[src/rtl/accum_xcel_pkg.sv]
// Shared types and widths for the accumulator accelerator launch controller.
package accum_xcel_pkg;

    localparam int unsigned SIZE_W   = 14;
    localparam int unsigned RESULT_W = 32;
    localparam int unsigned COUNT_W  = 16;
    localparam int unsigned SW_W     = 5;

    typedef enum logic [1:0] {IDLE, LAUNCH, WAIT, DONE} state_e;

endpackage

[src/rtl/accum_xcel_launch_if.sv]
// Start/size request and result handshake between the launch controller and the accelerator.
interface accum_xcel_launch_if;
    import accum_xcel_pkg::*;

    logic                xcel_go;
    logic [SIZE_W-1:0]   xcel_size;
    logic                xcel_result_val;
    logic [RESULT_W-1:0] xcel_result;

    modport master (output xcel_go, output xcel_size, input xcel_result_val, input xcel_result);
    modport slave  (input xcel_go, input xcel_size, output xcel_result_val, output xcel_result);

endinterface

[src/rtl/accum_xcel_launch_button_debounce.sv]
// Two-flop synchronizer plus saturating run-length counter for a bouncing push-button.
module button_debounce #(
    parameter int unsigned DEBOUNCE_CYCLES = 16
) (
    input  logic clk,
    input  logic rst,
    input  logic in,
    output logic pressed
);

    localparam int unsigned           CNT_W   = $clog2(DEBOUNCE_CYCLES + 1);
    localparam logic [CNT_W-1:0]      CNT_MAX = CNT_W'(DEBOUNCE_CYCLES);

    logic             sync1_q;
    logic             sync2_q;
    logic [CNT_W-1:0] cnt_q;

    always_ff @(posedge clk) begin
        if (rst) begin
            sync1_q <= 1'b0;
            sync2_q <= 1'b0;
            cnt_q   <= '0;
        end else begin
            sync1_q <= in;
            sync2_q <= sync1_q;
            // Saturate so a held button keeps pressed asserted.
            if (!sync2_q) begin
                cnt_q <= '0;
            end else if (cnt_q != CNT_MAX) begin
                cnt_q <= cnt_q + CNT_W'(1);
            end
        end
    end

    assign pressed = (cnt_q == CNT_MAX);

endmodule

[src/rtl/accum_xcel_launch.sv]
// Launch controller: debounced button starts the accelerator, then holds its result and latency.
module accum_xcel_launch
    import accum_xcel_pkg::*;
#(
    parameter int unsigned DEBOUNCE_CYCLES = 16,
    parameter int unsigned TIMEOUT_CYCLES  = 1000
) (
    input  logic                 clk,
    input  logic                 rst,
    input  logic                 button,
    input  logic [SW_W-1:0]      switches,
    accum_xcel_launch_if.master  xcel,
    output logic                 busy,
    output logic                 disp_val,
    output logic [RESULT_W-1:0]  disp_result,
    output logic                 timeout,
    output logic [COUNT_W-1:0]   cycle_count
);

    localparam logic [COUNT_W-1:0] TIMEOUT_LIM = COUNT_W'(TIMEOUT_CYCLES);

    logic                pressed;
    logic                start;
    state_e              state_q, state_d;
    logic                go_q, go_d;
    logic [SIZE_W-1:0]   size_q, size_d;
    logic                busy_q, busy_d;
    logic                disp_val_q, disp_val_d;
    logic [RESULT_W-1:0] disp_result_q, disp_result_d;
    logic                timeout_q, timeout_d;
    logic [COUNT_W-1:0]  count_q, count_d;
    logic                release_q, release_d;

    button_debounce #(
        .DEBOUNCE_CYCLES (DEBOUNCE_CYCLES)
    ) u_debounce (
        .clk     (clk),
        .rst     (rst),
        .in      (button),
        .pressed (pressed)
    );

    // A held button only relaunches from DONE after a release has been seen.
    assign start = pressed && ((state_q == IDLE) || ((state_q == DONE) && release_q));

    always_comb begin
        state_d       = state_q;
        go_d          = 1'b0;
        size_d        = size_q;
        busy_d        = busy_q;
        disp_val_d    = disp_val_q;
        disp_result_d = disp_result_q;
        timeout_d     = timeout_q;
        count_d       = count_q;
        release_d     = release_q;

        unique case (state_q)
            IDLE: ;
            LAUNCH: begin
                state_d = WAIT;
                count_d = COUNT_W'(1);
            end
            WAIT: begin
                if (count_q != '1) begin
                    count_d = count_q + COUNT_W'(1);
                end
                // count_q equals the 1-based index of the current WAIT cycle.
                if (xcel.xcel_result_val) begin
                    disp_result_d = xcel.xcel_result;
                    disp_val_d    = 1'b1;
                    busy_d        = 1'b0;
                    state_d       = DONE;
                end else if (count_q >= TIMEOUT_LIM) begin
                    timeout_d = 1'b1;
                    busy_d    = 1'b0;
                    state_d   = DONE;
                end
            end
            DONE: begin
                if (!pressed) begin
                    release_d = 1'b1;
                end
            end
        endcase

        if (start) begin
            state_d    = LAUNCH;
            go_d       = 1'b1;
            busy_d     = 1'b1;
            size_d     = {{(SIZE_W - SW_W){1'b0}}, switches};
            count_d    = '0;
            disp_val_d = 1'b0;
            timeout_d  = 1'b0;
            release_d  = 1'b0;
        end
    end

    always_ff @(posedge clk) begin
        if (rst) begin
            state_q       <= IDLE;
            go_q          <= 1'b0;
            size_q        <= '0;
            busy_q        <= 1'b0;
            disp_val_q    <= 1'b0;
            disp_result_q <= '0;
            timeout_q     <= 1'b0;
            count_q       <= '0;
            release_q     <= 1'b0;
        end else begin
            state_q       <= state_d;
            go_q          <= go_d;
            size_q        <= size_d;
            busy_q        <= busy_d;
            disp_val_q    <= disp_val_d;
            disp_result_q <= disp_result_d;
            timeout_q     <= timeout_d;
            count_q       <= count_d;
            release_q     <= release_d;
        end
    end

    assign xcel.xcel_go   = go_q;
    assign xcel.xcel_size = size_q;
    assign busy           = busy_q;
    assign disp_val       = disp_val_q;
    assign disp_result    = disp_result_q;
    assign timeout        = timeout_q;
    assign cycle_count    = count_q;

endmodule

[src/flat_wrapper.sv]
// flat-port wrapper written by rule: the top's interface ports become plain ports
module accum_xcel_launch_flat import accum_xcel_pkg::*;
#(
    parameter int unsigned DEBOUNCE_CYCLES = 16,
    parameter int unsigned TIMEOUT_CYCLES  = 1000
)
  (clk, rst, button, switches, busy, disp_val, disp_result, timeout, cycle_count, xcel_xcel_go, xcel_xcel_size, xcel_xcel_result_val, xcel_xcel_result);
  accum_xcel_launch_if xcel_i ();
  input  logic clk;
  input  logic rst;
  input  logic button;
  input  logic [SW_W-1:0] switches;
  output logic busy;
  output logic disp_val;
  output logic [RESULT_W-1:0] disp_result;
  output logic timeout;
  output logic [COUNT_W-1:0] cycle_count;
  output wire logic [$bits(xcel_i.xcel_go)-1:0] xcel_xcel_go;
  output wire logic [$bits(xcel_i.xcel_size)-1:0] xcel_xcel_size;
  input wire logic [$bits(xcel_i.xcel_result_val)-1:0] xcel_xcel_result_val;
  input wire logic [$bits(xcel_i.xcel_result)-1:0] xcel_xcel_result;
  assign xcel_xcel_go = xcel_i.xcel_go;
  assign xcel_xcel_size = xcel_i.xcel_size;
  assign xcel_i.xcel_result_val = xcel_xcel_result_val;
  assign xcel_i.xcel_result = xcel_xcel_result;
  accum_xcel_launch #(.DEBOUNCE_CYCLES(DEBOUNCE_CYCLES), .TIMEOUT_CYCLES(TIMEOUT_CYCLES)) u_core (.clk(clk), .rst(rst), .button(button), .switches(switches), .xcel(xcel_i), .busy(busy), .disp_val(disp_val), .disp_result(disp_result), .timeout(timeout), .cycle_count(cycle_count));
endmodule
[config.mk]
export PLATFORM = ihp-sg13g2
export DESIGN_NAME = accum_xcel_launch_flat
export DESIGN_NICKNAME = d
export VERILOG_FILES = /design/src/rtl/accum_xcel_pkg.sv /design/src/rtl/accum_xcel_launch_if.sv /design/src/rtl/accum_xcel_launch_button_debounce.sv /design/src/rtl/accum_xcel_launch.sv /design/src/flat_wrapper.sv
export SDC_FILE = /design/constraint.sdc
export NUM_CORES = 1
export LEC_CHECK = 0
export BUFFER_PORTS_ARGS = -buffer_cell sg13g2_buf_4
export CORE_AREA = 18 18 187 123
export CTS_BUF_LIST = sg13g2_buf_16
export CTS_CLUSTER_SIZE = 7
export DETAILED_ROUTE_END_ITERATION = 6
export DIE_AREA = 0 0 205 141
export PLACE_DENSITY_LB_ADDON = 0.12
export SETUP_SLACK_MARGIN = 0.15
export SYNTH_ARGS = -nofsm -noshare
export SYNTH_HDL_FRONTEND = slang
export SYNTH_SLANG_ARGS = --single-unit
export TNS_END_PERCENT = 20
[constraint.sdc]
create_clock -name clk -period 2.2 [get_ports clk]
set_input_delay 0.44 -clock clk [delete_from_list [all_inputs] [get_ports clk]]
set_output_delay 0.44 -clock clk [all_outputs]
set_load 0.005 [all_outputs]
[After elaboration in Yosys (flattened, before gate mapping)]
Cells that the tools add are included.
Word-level totals
  bits in registers: 67
  output and inout port bits: 66
  input bits: 41
Operators by class
  muxes and demuxes: 11
  $lt $le $gt $ge: 1
  reduce and logical (&&, ||, !) cells: 17
  bitwise logic cells: 3
  add/sub/neg operators: 2
  equal/unequal tests: 9
Operator list (count)
  one-hot mux 16 bit (2 select lines): 1
  adder 16 x 1 -> 16 bit (second input constant): 1
  >= comparator 16 x 10 -> 1 bit (second input constant): 1
  2-to-1 mux 16 bit: 1
  != test 16 bit (second input constant): 1
  AND reduction 2 bit: 6
  2-to-1 mux 1 bit: 6
  nonzero test 3 bit: 2
  adder 5 x 1 -> 5 bit (second input constant): 1
  equality test 5 bit (second input constant): 1
  != test 5 bit (second input constant): 1
  equality test 2 bit (second input constant): 2
  2-to-1 mux 2 bit: 2
  != test 4 x 2 -> 1 bit (second input constant): 1
  one-hot mux 2 bit (2 select lines): 1
  nonzero test 2 bit: 2
  OR reduction 2 bit: 2
  != test 3 x 2 -> 1 bit (second input constant): 1
  NOT 1 bit: 3
  AND reduction 3 bit: 1
  equality test 2 x 1 -> 1 bit (second input constant): 1
  logical AND 1 bit: 2
  logical NOT 2 bit: 1
  != test 2 x 1 -> 1 bit (second input constant): 1
  logical OR 1 bit: 1

[Logic depth before layout (Yosys ltp)]
Gate-level depths: netlist (run 1).
  word-level depth: 6
  gate-level depth with buffers: 7
  mapped depth without buffers: 5

[Cells and area by module]
From an unflattened synthesis (run 1), not the netlist that was laid out.
Unflattened totals
  cell total of the unflattened synthesis: 354
  area, all modules: 5768.0 um^2
By module, submodules not included
  accum_xcel_launch: area each 5236.4 um^2, times used 1, sequential area each 2939.3 um^2, cells each 329
  button_debounce: area each 531.6 um^2, times used 1, sequential area each 342.9 um^2, cells each 25

[Worst setup path before layout (run 1)]
No wires, ideal clock.
  kind: reg-to-reg
  start point: register u_core.count_q[3] (netlist: u_core.cycle_count[3])
  end point: register u_core.count_q[3] (netlist: u_core.cycle_count[3])
  arrival time: 1.043 ns
  stages on the path, launching flop included: 6
  required time: 2.073 ns
  slack: 1.030 ns
  library setup time: 0.127 ns
  cell sequence: dfrbpq_1 > nand4_1 > or4_1 > o21ai_1 > a21oi_1 > o21ai_1
On the way
  word-level cells in the longest chain between the ends: 3
  elaborated cells on any way between the ends: 6
Ends and longest elaborated chain
  start: declaration: line accum_xcel_launch.sv:31  | logic [COUNT_W-1:0] count_q, count_d;
  start signal: assignment: line accum_xcel_launch.sv:117  | count_q <= count_d;
  adder 16 x 1 -> 16 bit or != test 16 bit (tied branches): line accum_xcel_launch.sv:65, accum_xcel_launch.sv:64
  2-to-1 mux 16 bit or != test 2 x 1 -> 1 bit (tied branches)
  one-hot mux 16 bit (2 select lines) or AND reduction 2 bit (tied branches)
Parallel ways exist; a longest one is shown, timed or not. The select of a mux whose other input is x is not followed.
A chain may end at the register's enable or synchronous reset.

[Worst setup path after layout (run 1)]
  start point: register u_core.state_q[1]
  end point: register u_core.disp_result_q[8] (netlist: u_core.disp_result[8])
On the way
  word-level cells in the longest chain between the ends: 2
Ends and longest elaborated chain
  start: declaration: line accum_xcel_launch.sv:24  | state_e state_q, state_d;
  start signal: assignment: line accum_xcel_launch.sv:110  | state_q <= state_d;
  equality test 2 bit: line accum_xcel_launch.sv:57  | unique case (state_q)
  AND reduction 2 bit (no source line)
  end signal: assignment: line accum_xcel_launch.sv:115  | disp_result_q <= disp_result_d;
  end: declaration: line accum_xcel_launch.sv:29  | logic [RESULT_W-1:0] disp_result_q, disp_result_d;
Every way passes these cells.

==> flow_summary.toml, run 1 <==
[outcome]
status = "complete, but fails checks"
violations = "max-fanout violations"

[cts]
cts_tree = "done"
clkTransAtPathRegs_ns = 0.02
numCtsBuffers = 17
h-tree-depth = 4
postCtsHoldBufs = 0
clock_sinks = 67
clock-root-buffer = "buf_16"
cts_max_path_buffers = 2
cts_resized = 0
cts_setup_buffers = 0
clk_latency_ns = 0.21

[timing]
fin_skew_ns = 0.004007
clock.fmax_ghz = 0.6979
fin_crit_sh = 0.6514
setup_viol = 0
hold_violations = 0
whs_ns = 0.2614
slew_violations = 0
tightest_slew_ns = 0.3059
fanout_violations = 1
tns_ns = 0
relSlewSlack = 0.8780
period_minus_slack_ns = 1.433
rsz0062_at_grt = "false"

[synthesis]
synthTopCellsByCount = "nand2_1 (78), dfrbpq_1 (67), a21oi_1 (44)"
yosysSeqAreaShare = 0.5573
ys_seq_elements = 67
synth_area_mm2 = 0.005890
synth_cells = 355
synthFlopType = "dfrbpq_1"
synth_top_area_frac = 0.5573
synth_top_cell_by_area = "dfrbpq_1"
synth_warnings = 1
avgSynthCellArea_um2 = 16.59
ys_types = 37
yosysMostFrequentCell = "nand2_1"
synthTopCellsByArea = "dfrbpq_1 (56%), nand2_1 (9.6%), a21oi_1 (6.8%)"

[global_route]
grt_pass1_vias = 3144
grt_pass1_wl_um = 20710
grt_max_degree = 17
overflow = 0
antenna_found_initial = 0
track_usage = 0.06391

[critical_path]
worst_setup_path_start_kind = "flop"
crit_type = "reg2reg"
end_kind = "flop"
critPathArrivalTime_ns = 1.51
reg2reg_depth = 7
critPathRequiredTime_ns = 2.28
path_max_fanout = 7

[finish]
multi_input_area_mm2 = 0.002315
fill_cells = 1044
area_growth_pct = 46.49
register_area_mm2 = 0.003282
n_antenna_cell = 0
fin_nets = 583
drive_above_1_share = 0.2278

[power]
worst_ir_drop_vdd_mv = 3.764
static-leakage-power_nw = 583.9
power.density_mw_per_mm2 = 382.0

[flow_run]
cap_violations = 0

[routing]
firstDrtPassIters = 4
antenna_left = 0
drt-total-wl_um = 13040
avgRoutedWirePerCell_um = 23.57
drc = 0
wl_metal3_um = 6386
drt_iter0_markers = 171
wl_metal2_um = 6547
wl_metal4_um = 100
vias = 2842
viasPerCell = 5.139

[die]
io_pins = 107
dieArea_mm2 = 0.02891
die_x_um = 205
num_rows = 27
core_mm2 = 0.01720
die_height_um = 141
tap-cell-count = 0
initial_core_util = 0.3425

[hold_path]
hold_path.class = "reg2reg"
hold_depth = 1

[placed_design]
routabilityCongestion = 0.5259
port_buffers = 97
hpwlAfterDp_um = 10620
[metal layers]
layer | vias to the layer above | track usage | share of wire
Metal3 | 24 | 0.1143 | 0.49
Metal2 | 1252 | 0.1446 | 0.50
Metal5 | - | 0 | 0
Metal1 | 1566 | - | -
Metal4 | 0 | 0 | 0.0077
[where the power goes]
group / total [mW] / switching [mW] / internal (mW)
Clock: 1.57 / 0.437 / 1.13
Combinational: 0.0746 / 0.0366 / 0.0380
Sequential: 1.65 / 0.000698 / 1.65
[cell usage in the layout, fill, tap and decap left out, types with 2 or more instances in the layout]
cell type  instances
buf_4             97
nand2_1           78
dfrbpq_1          67
tiehi             67
a21oi_1           44
inv_1             24
buf_1             22
o21ai_1           20
nor2_1            19
buf_16            17
nand3_1           15
nand4_1           10
nor2b_1            9
tielo              9
nand2b_1           6
mux2_1             5
nor3_1             4
or4_1              4
a22oi_1            4
and2_1             3
xor2_1             3
nor4_2             3
nor4_1             3
and3_1             3
nand3b_1           3
nand2_2            2
and4_1             2
[state kept, by name (all words and copies together) (netlist names)]
name                       count
u_core.u_debounce.cnt_q        5
u_core.cycle_count            16
u_core.xcel.xcel_go            1
u_core.disp_val                1
u_core.timeout                 1
u_core.xcel.xcel_size          5
u_core.disp_result            32
u_core.busy                    1
u_core.release_q               1
u_core.u_debounce.sync1_q      1
u_core.u_debounce.sync2_q      1
u_core.state_q                 2
[cell families after synthesis]
group                     share of synthesized area
and+or+nand+nor                              0.2569
DFF                                          0.5573
other                                      0.002465
buffers and inverters                       0.04714
AOI/OAI and AO/OA                            0.1109
muxes                                       0.01540
xor gates and xnor gates                   0.009859
[final cells by class]
cell class                 count  area share
clock buffer                  17     0.08938
multi-input combinational    249      0.2683
inverter                      11    0.006940
timing repair buffer         120      0.1828
clock inverter                13    0.008202
sequential                    67      0.3804
tie                           76     0.06393
[worst max-delay path: stages (launching register included)]
cell and delay [ns]:
dfrbpq_1 0.22, nor2b_2 0.19, buf_1 0.17, and2_1 0.21, buf_1 0.17, buf_1 0.17, nand2_1 0.09, a21oi_1 0.08
[stage by stage]
stage            util  std cells  worst slack, ns  instance area, um2  total power, mW
6_report       0.5017        553           0.7670                8627            3.296
5_1_grt        0.5017        553           0.5950                8627            3.388
4_1_cts        0.5017        553           0.7417                8627            3.324
3_5_place_dp   0.4528        523           0.7555                7786            1.738
3_3_place_gp   0.4528        523           0.8080                7786            1.739
2_1_floorplan       -        429            1.030                6427            1.694
[final timing paths]
| path | end | startpoint | slack [ns] |
|---|---|---|---|
| worst max-delay path | u_core.disp_result[8] | u_core.state_q[1] | 0.77 |
| worst min-delay path | u_core.u_debounce.sync2_q | u_core.u_debounce.sync1_q | 0.26 |
| worst min register to register | u_core.u_debounce.sync2_q | u_core.u_debounce.sync1_q | 0.26 |
| worst max register to register | u_core.disp_result[8] | u_core.state_q[1] | 0.77 |
(Power assumes the default switching activity.)
==> run 2, diff against run 1 <==
Settings changed: ABC_AREA set to 1, CORE_AREA 18 18 187 123 to 18 18 186 122, DIE_AREA 0 0 205 141 to 0 0 204 140.
Clock period 2.2 ns to 1.2 ns, I/O delays scaled along.
==> run 2 against run 1 <==
The run ends with max-fanout violations, negative setup slack unresolved. Core utilization is 3.1 points higher. Design area rose by 5.5%. Clock power increased by 85%. First-iteration DRC count rose by 1.8%. Critical path type unchanged. Highest routed layer unchanged. Sequential share of layout area fell by 1.9 points. Synthesized area down 1.2%. Non-clock buffer count up 45. Combinational power rose by 110%. Setup slack lost 0.96 ns. Final cell count increased by 13%. Largest cell class unchanged. Sequential power increased by 84%.
==> flow_summary.toml, run 2 <==
[outcome]
status = "complete, but fails checks"
violations = "max-fanout violations, negative setup slack"

[global_route]
grt_pass1_wl_um = 20760
grt_pass1_vias = 3331
track_usage = 0.06448
overflow = 0
antenna_found_initial = 0
grt_max_degree = 17

[placed_design]
routabilityCongestion = 0.5275
port_buffers = 97
hpwlAfterDp_um = 10450
placed_cells = 588
dp_slack_ns = -0.1809

[power]
power_mw = 6.094
static-leakage-power_nw = 566.5
power.density_mw_per_mm2 = 669.4
worst_ir_drop_vdd_mv = 15.65

[synthesis]
ys_types = 25
synth-compound-area-share = 0.1431
synth_top_area_frac = 0.5639
avgSynthCellArea_um2 = 15.36
synthMuxAreaShare = 0
yosysSeqAreaShare = 0.5639
yosysMostFrequentCell = "inv_1"
synthTopCellsByArea = "dfrbpq_1 (56%), a21oi_1 (7.9%), inv_1 (6.6%)"
synth_cells = 379
synth_area_mm2 = 0.005821
synth_warnings = 1
ys_seq_elements = 67
synth_xor_area_frac = 0
synth_comb_area_leader = "simple AND/OR/NAND/NOR gates"
synth-simple-area-share = 0.1836
synthFlopType = "dfrbpq_1"
synthTopCellsByCount = "inv_1 (71), dfrbpq_1 (67), a21oi_1 (51)"
synth_top_cell_by_area = "dfrbpq_1"

[timing]
period_minus_slack_ns = 1.395
slew_violations = 0
fanout_violations = 1
tightest_slew_ns = 0.2028
relSlewSlack = 0.9191
fin_crit_sh = 1.163
fin_skew_ns = 0.005297
fin_ws_ns = -0.1953
hold_violations = 0
clock.fmax_ghz = 0.7167
rsz0062_at_grt = "true"
setup_viol = 16

[routing]
wl_metal4_um = 127
vias = 2986
viasPerCell = 4.793
avgRoutedWirePerCell_um = 20.84
wl_metal3_um = 6035
wl_metal2_um = 6820
antenna_left = 0
drc = 0
drt-total-wl_um = 12980
firstDrtPassIters = 4
drt_iter0_markers = 174

[die]
initial_core_util = 0.3404
core_mm2 = 0.01710
io_pins = 107
num_rows = 27
tap-cell-count = 0
dieArea_mm2 = 0.02856
die_height_um = 140
die_x_um = 204

[hold_path]
hold_path.class = "in2reg"

[critical_path]
critPathArrivalTime_ns = 1.49
crit_type = "reg2reg"
path_max_fanout = 3
end_kind = "flop"
worst_setup_path_start_kind = "flop"
critPathRequiredTime_ns = 1.29

[cts]
numCtsBuffers = 17
cts_tree = "done"
clock_sinks = 67
clock-root-buffer = "buf_16"
cts_max_path_buffers = 2
clk_latency_ns = 0.21
postCtsHoldBufs = 0
h-tree-depth = 4
clkTransAtPathRegs_ns = 0.02

[finish]
layout_common_cells = "buf_4 (101), inv_1 (80), tiehi (67)"
drive_above_1_share = 0.2809
mostFrequentLayoutCell = "buf_4"
fin_util = 0.5324
area_growth_pct = 56.39
largest_reg_flops = 32
fin_nets = 653
fill_cells = 985
finalNonFillerCells = 623
n_antenna_cell = 0

[flow_run]
cap_violations = 0
## run 2: changes by cell type after synthesis, sizes merged, moves of 6 or more
cell   delta
nand4     +8
nand2    -36
nor2      +6
a21oi     +6
inv      +62
o21ai    +18
## run 2: cell families after synthesis
group	Yosys count
AND/OR/NAND/NOR	121
other	2
AO/OA/AOI/OAI	91
buffers and inverters	98
flip-flops	67
## run 2: metal layers
| metal | part of all wire | vias to the layer above | global-route usage |
|---|---|---|---|
| Metal5 | 0 | - | 0 |
| Metal4 | 0.0098 | 0 | 0 |
| Metal2 | 0.53 | 1304 | 0.1529 |
| Metal1 | - | 1665 | - |
| Metal3 | 0.46 | 17 | 0.1101 |
## run 2: final cells by class
cell class	instances	area, um2	share of cell area
Sequential cell	67	3290	0.3614
Clock buffer	17	771.1	0.08471
Multi-Input combinational cell	212	1941	0.2133
Inverter	73	408.2	0.04485
Clock inverter	13	70.76	0.007774
Timing Repair Buffer	165	2070	0.2274
Tie cell	76	551.6	0.06059
## run 2: path summary, 6_finish.rpt
path | start | to | slack (ns) | cells past startpoint
min | button | u_core.u_debounce.sync1_q | 0.18 | 2
max reg2reg | u_core.cycle_count[1] | u_core.cycle_count[6] | -0.20 | 11
max | u_core.cycle_count[1] | u_core.cycle_count[6] | -0.20 | 11
min reg2reg | u_core.u_debounce.sync1_q | u_core.u_debounce.sync2_q | 0.25 | 1
## run 2: through the flow
step | hold WS (ns) | cell area (um2) | setup TNS, ns
2_1_floorplan | 0.2432 | 6365 | -1.132
3_3_place_gp | 0.2488 | 8125 | -1.051
3_5_place_dp | 0.2483 | 8132 | -2.858
4_1_cts | 0.1663 | 9059 | -2.427
5_1_grt | 0.1597 | 9103 | -4.993
6_report | 0.1808 | 9103 | -2.672
## run 2: power breakdown
group          switching (mW)  total [mW]  internal [mW]
Combinational          0.0739       0.158         0.0843
Clock                   0.828        2.90           2.07
Sequential            0.00110        3.03           3.03
Total                   0.903        6.09           5.19
## run 2: repair_timing
action / CTS / global route
pin swaps: 2 / 2
endpoints found under the setup margin: 51 / 59
setup buffers: 4 / 1
gates resized for setup: 19 / 9
## run 2: worst max-delay path: stages, from the launching register on
cell	delay [ns]
dfrbpq_2	0.18
nand2_2	0.06
nor3_2	0.13
nand4_1	0.10
buf_2	0.11
nor3_2	0.09
nand4_1	0.17
nand2_2	0.08
nand3_1	0.11
buf_2	0.12
nand2_1	0.03
nor2b_2	0.09
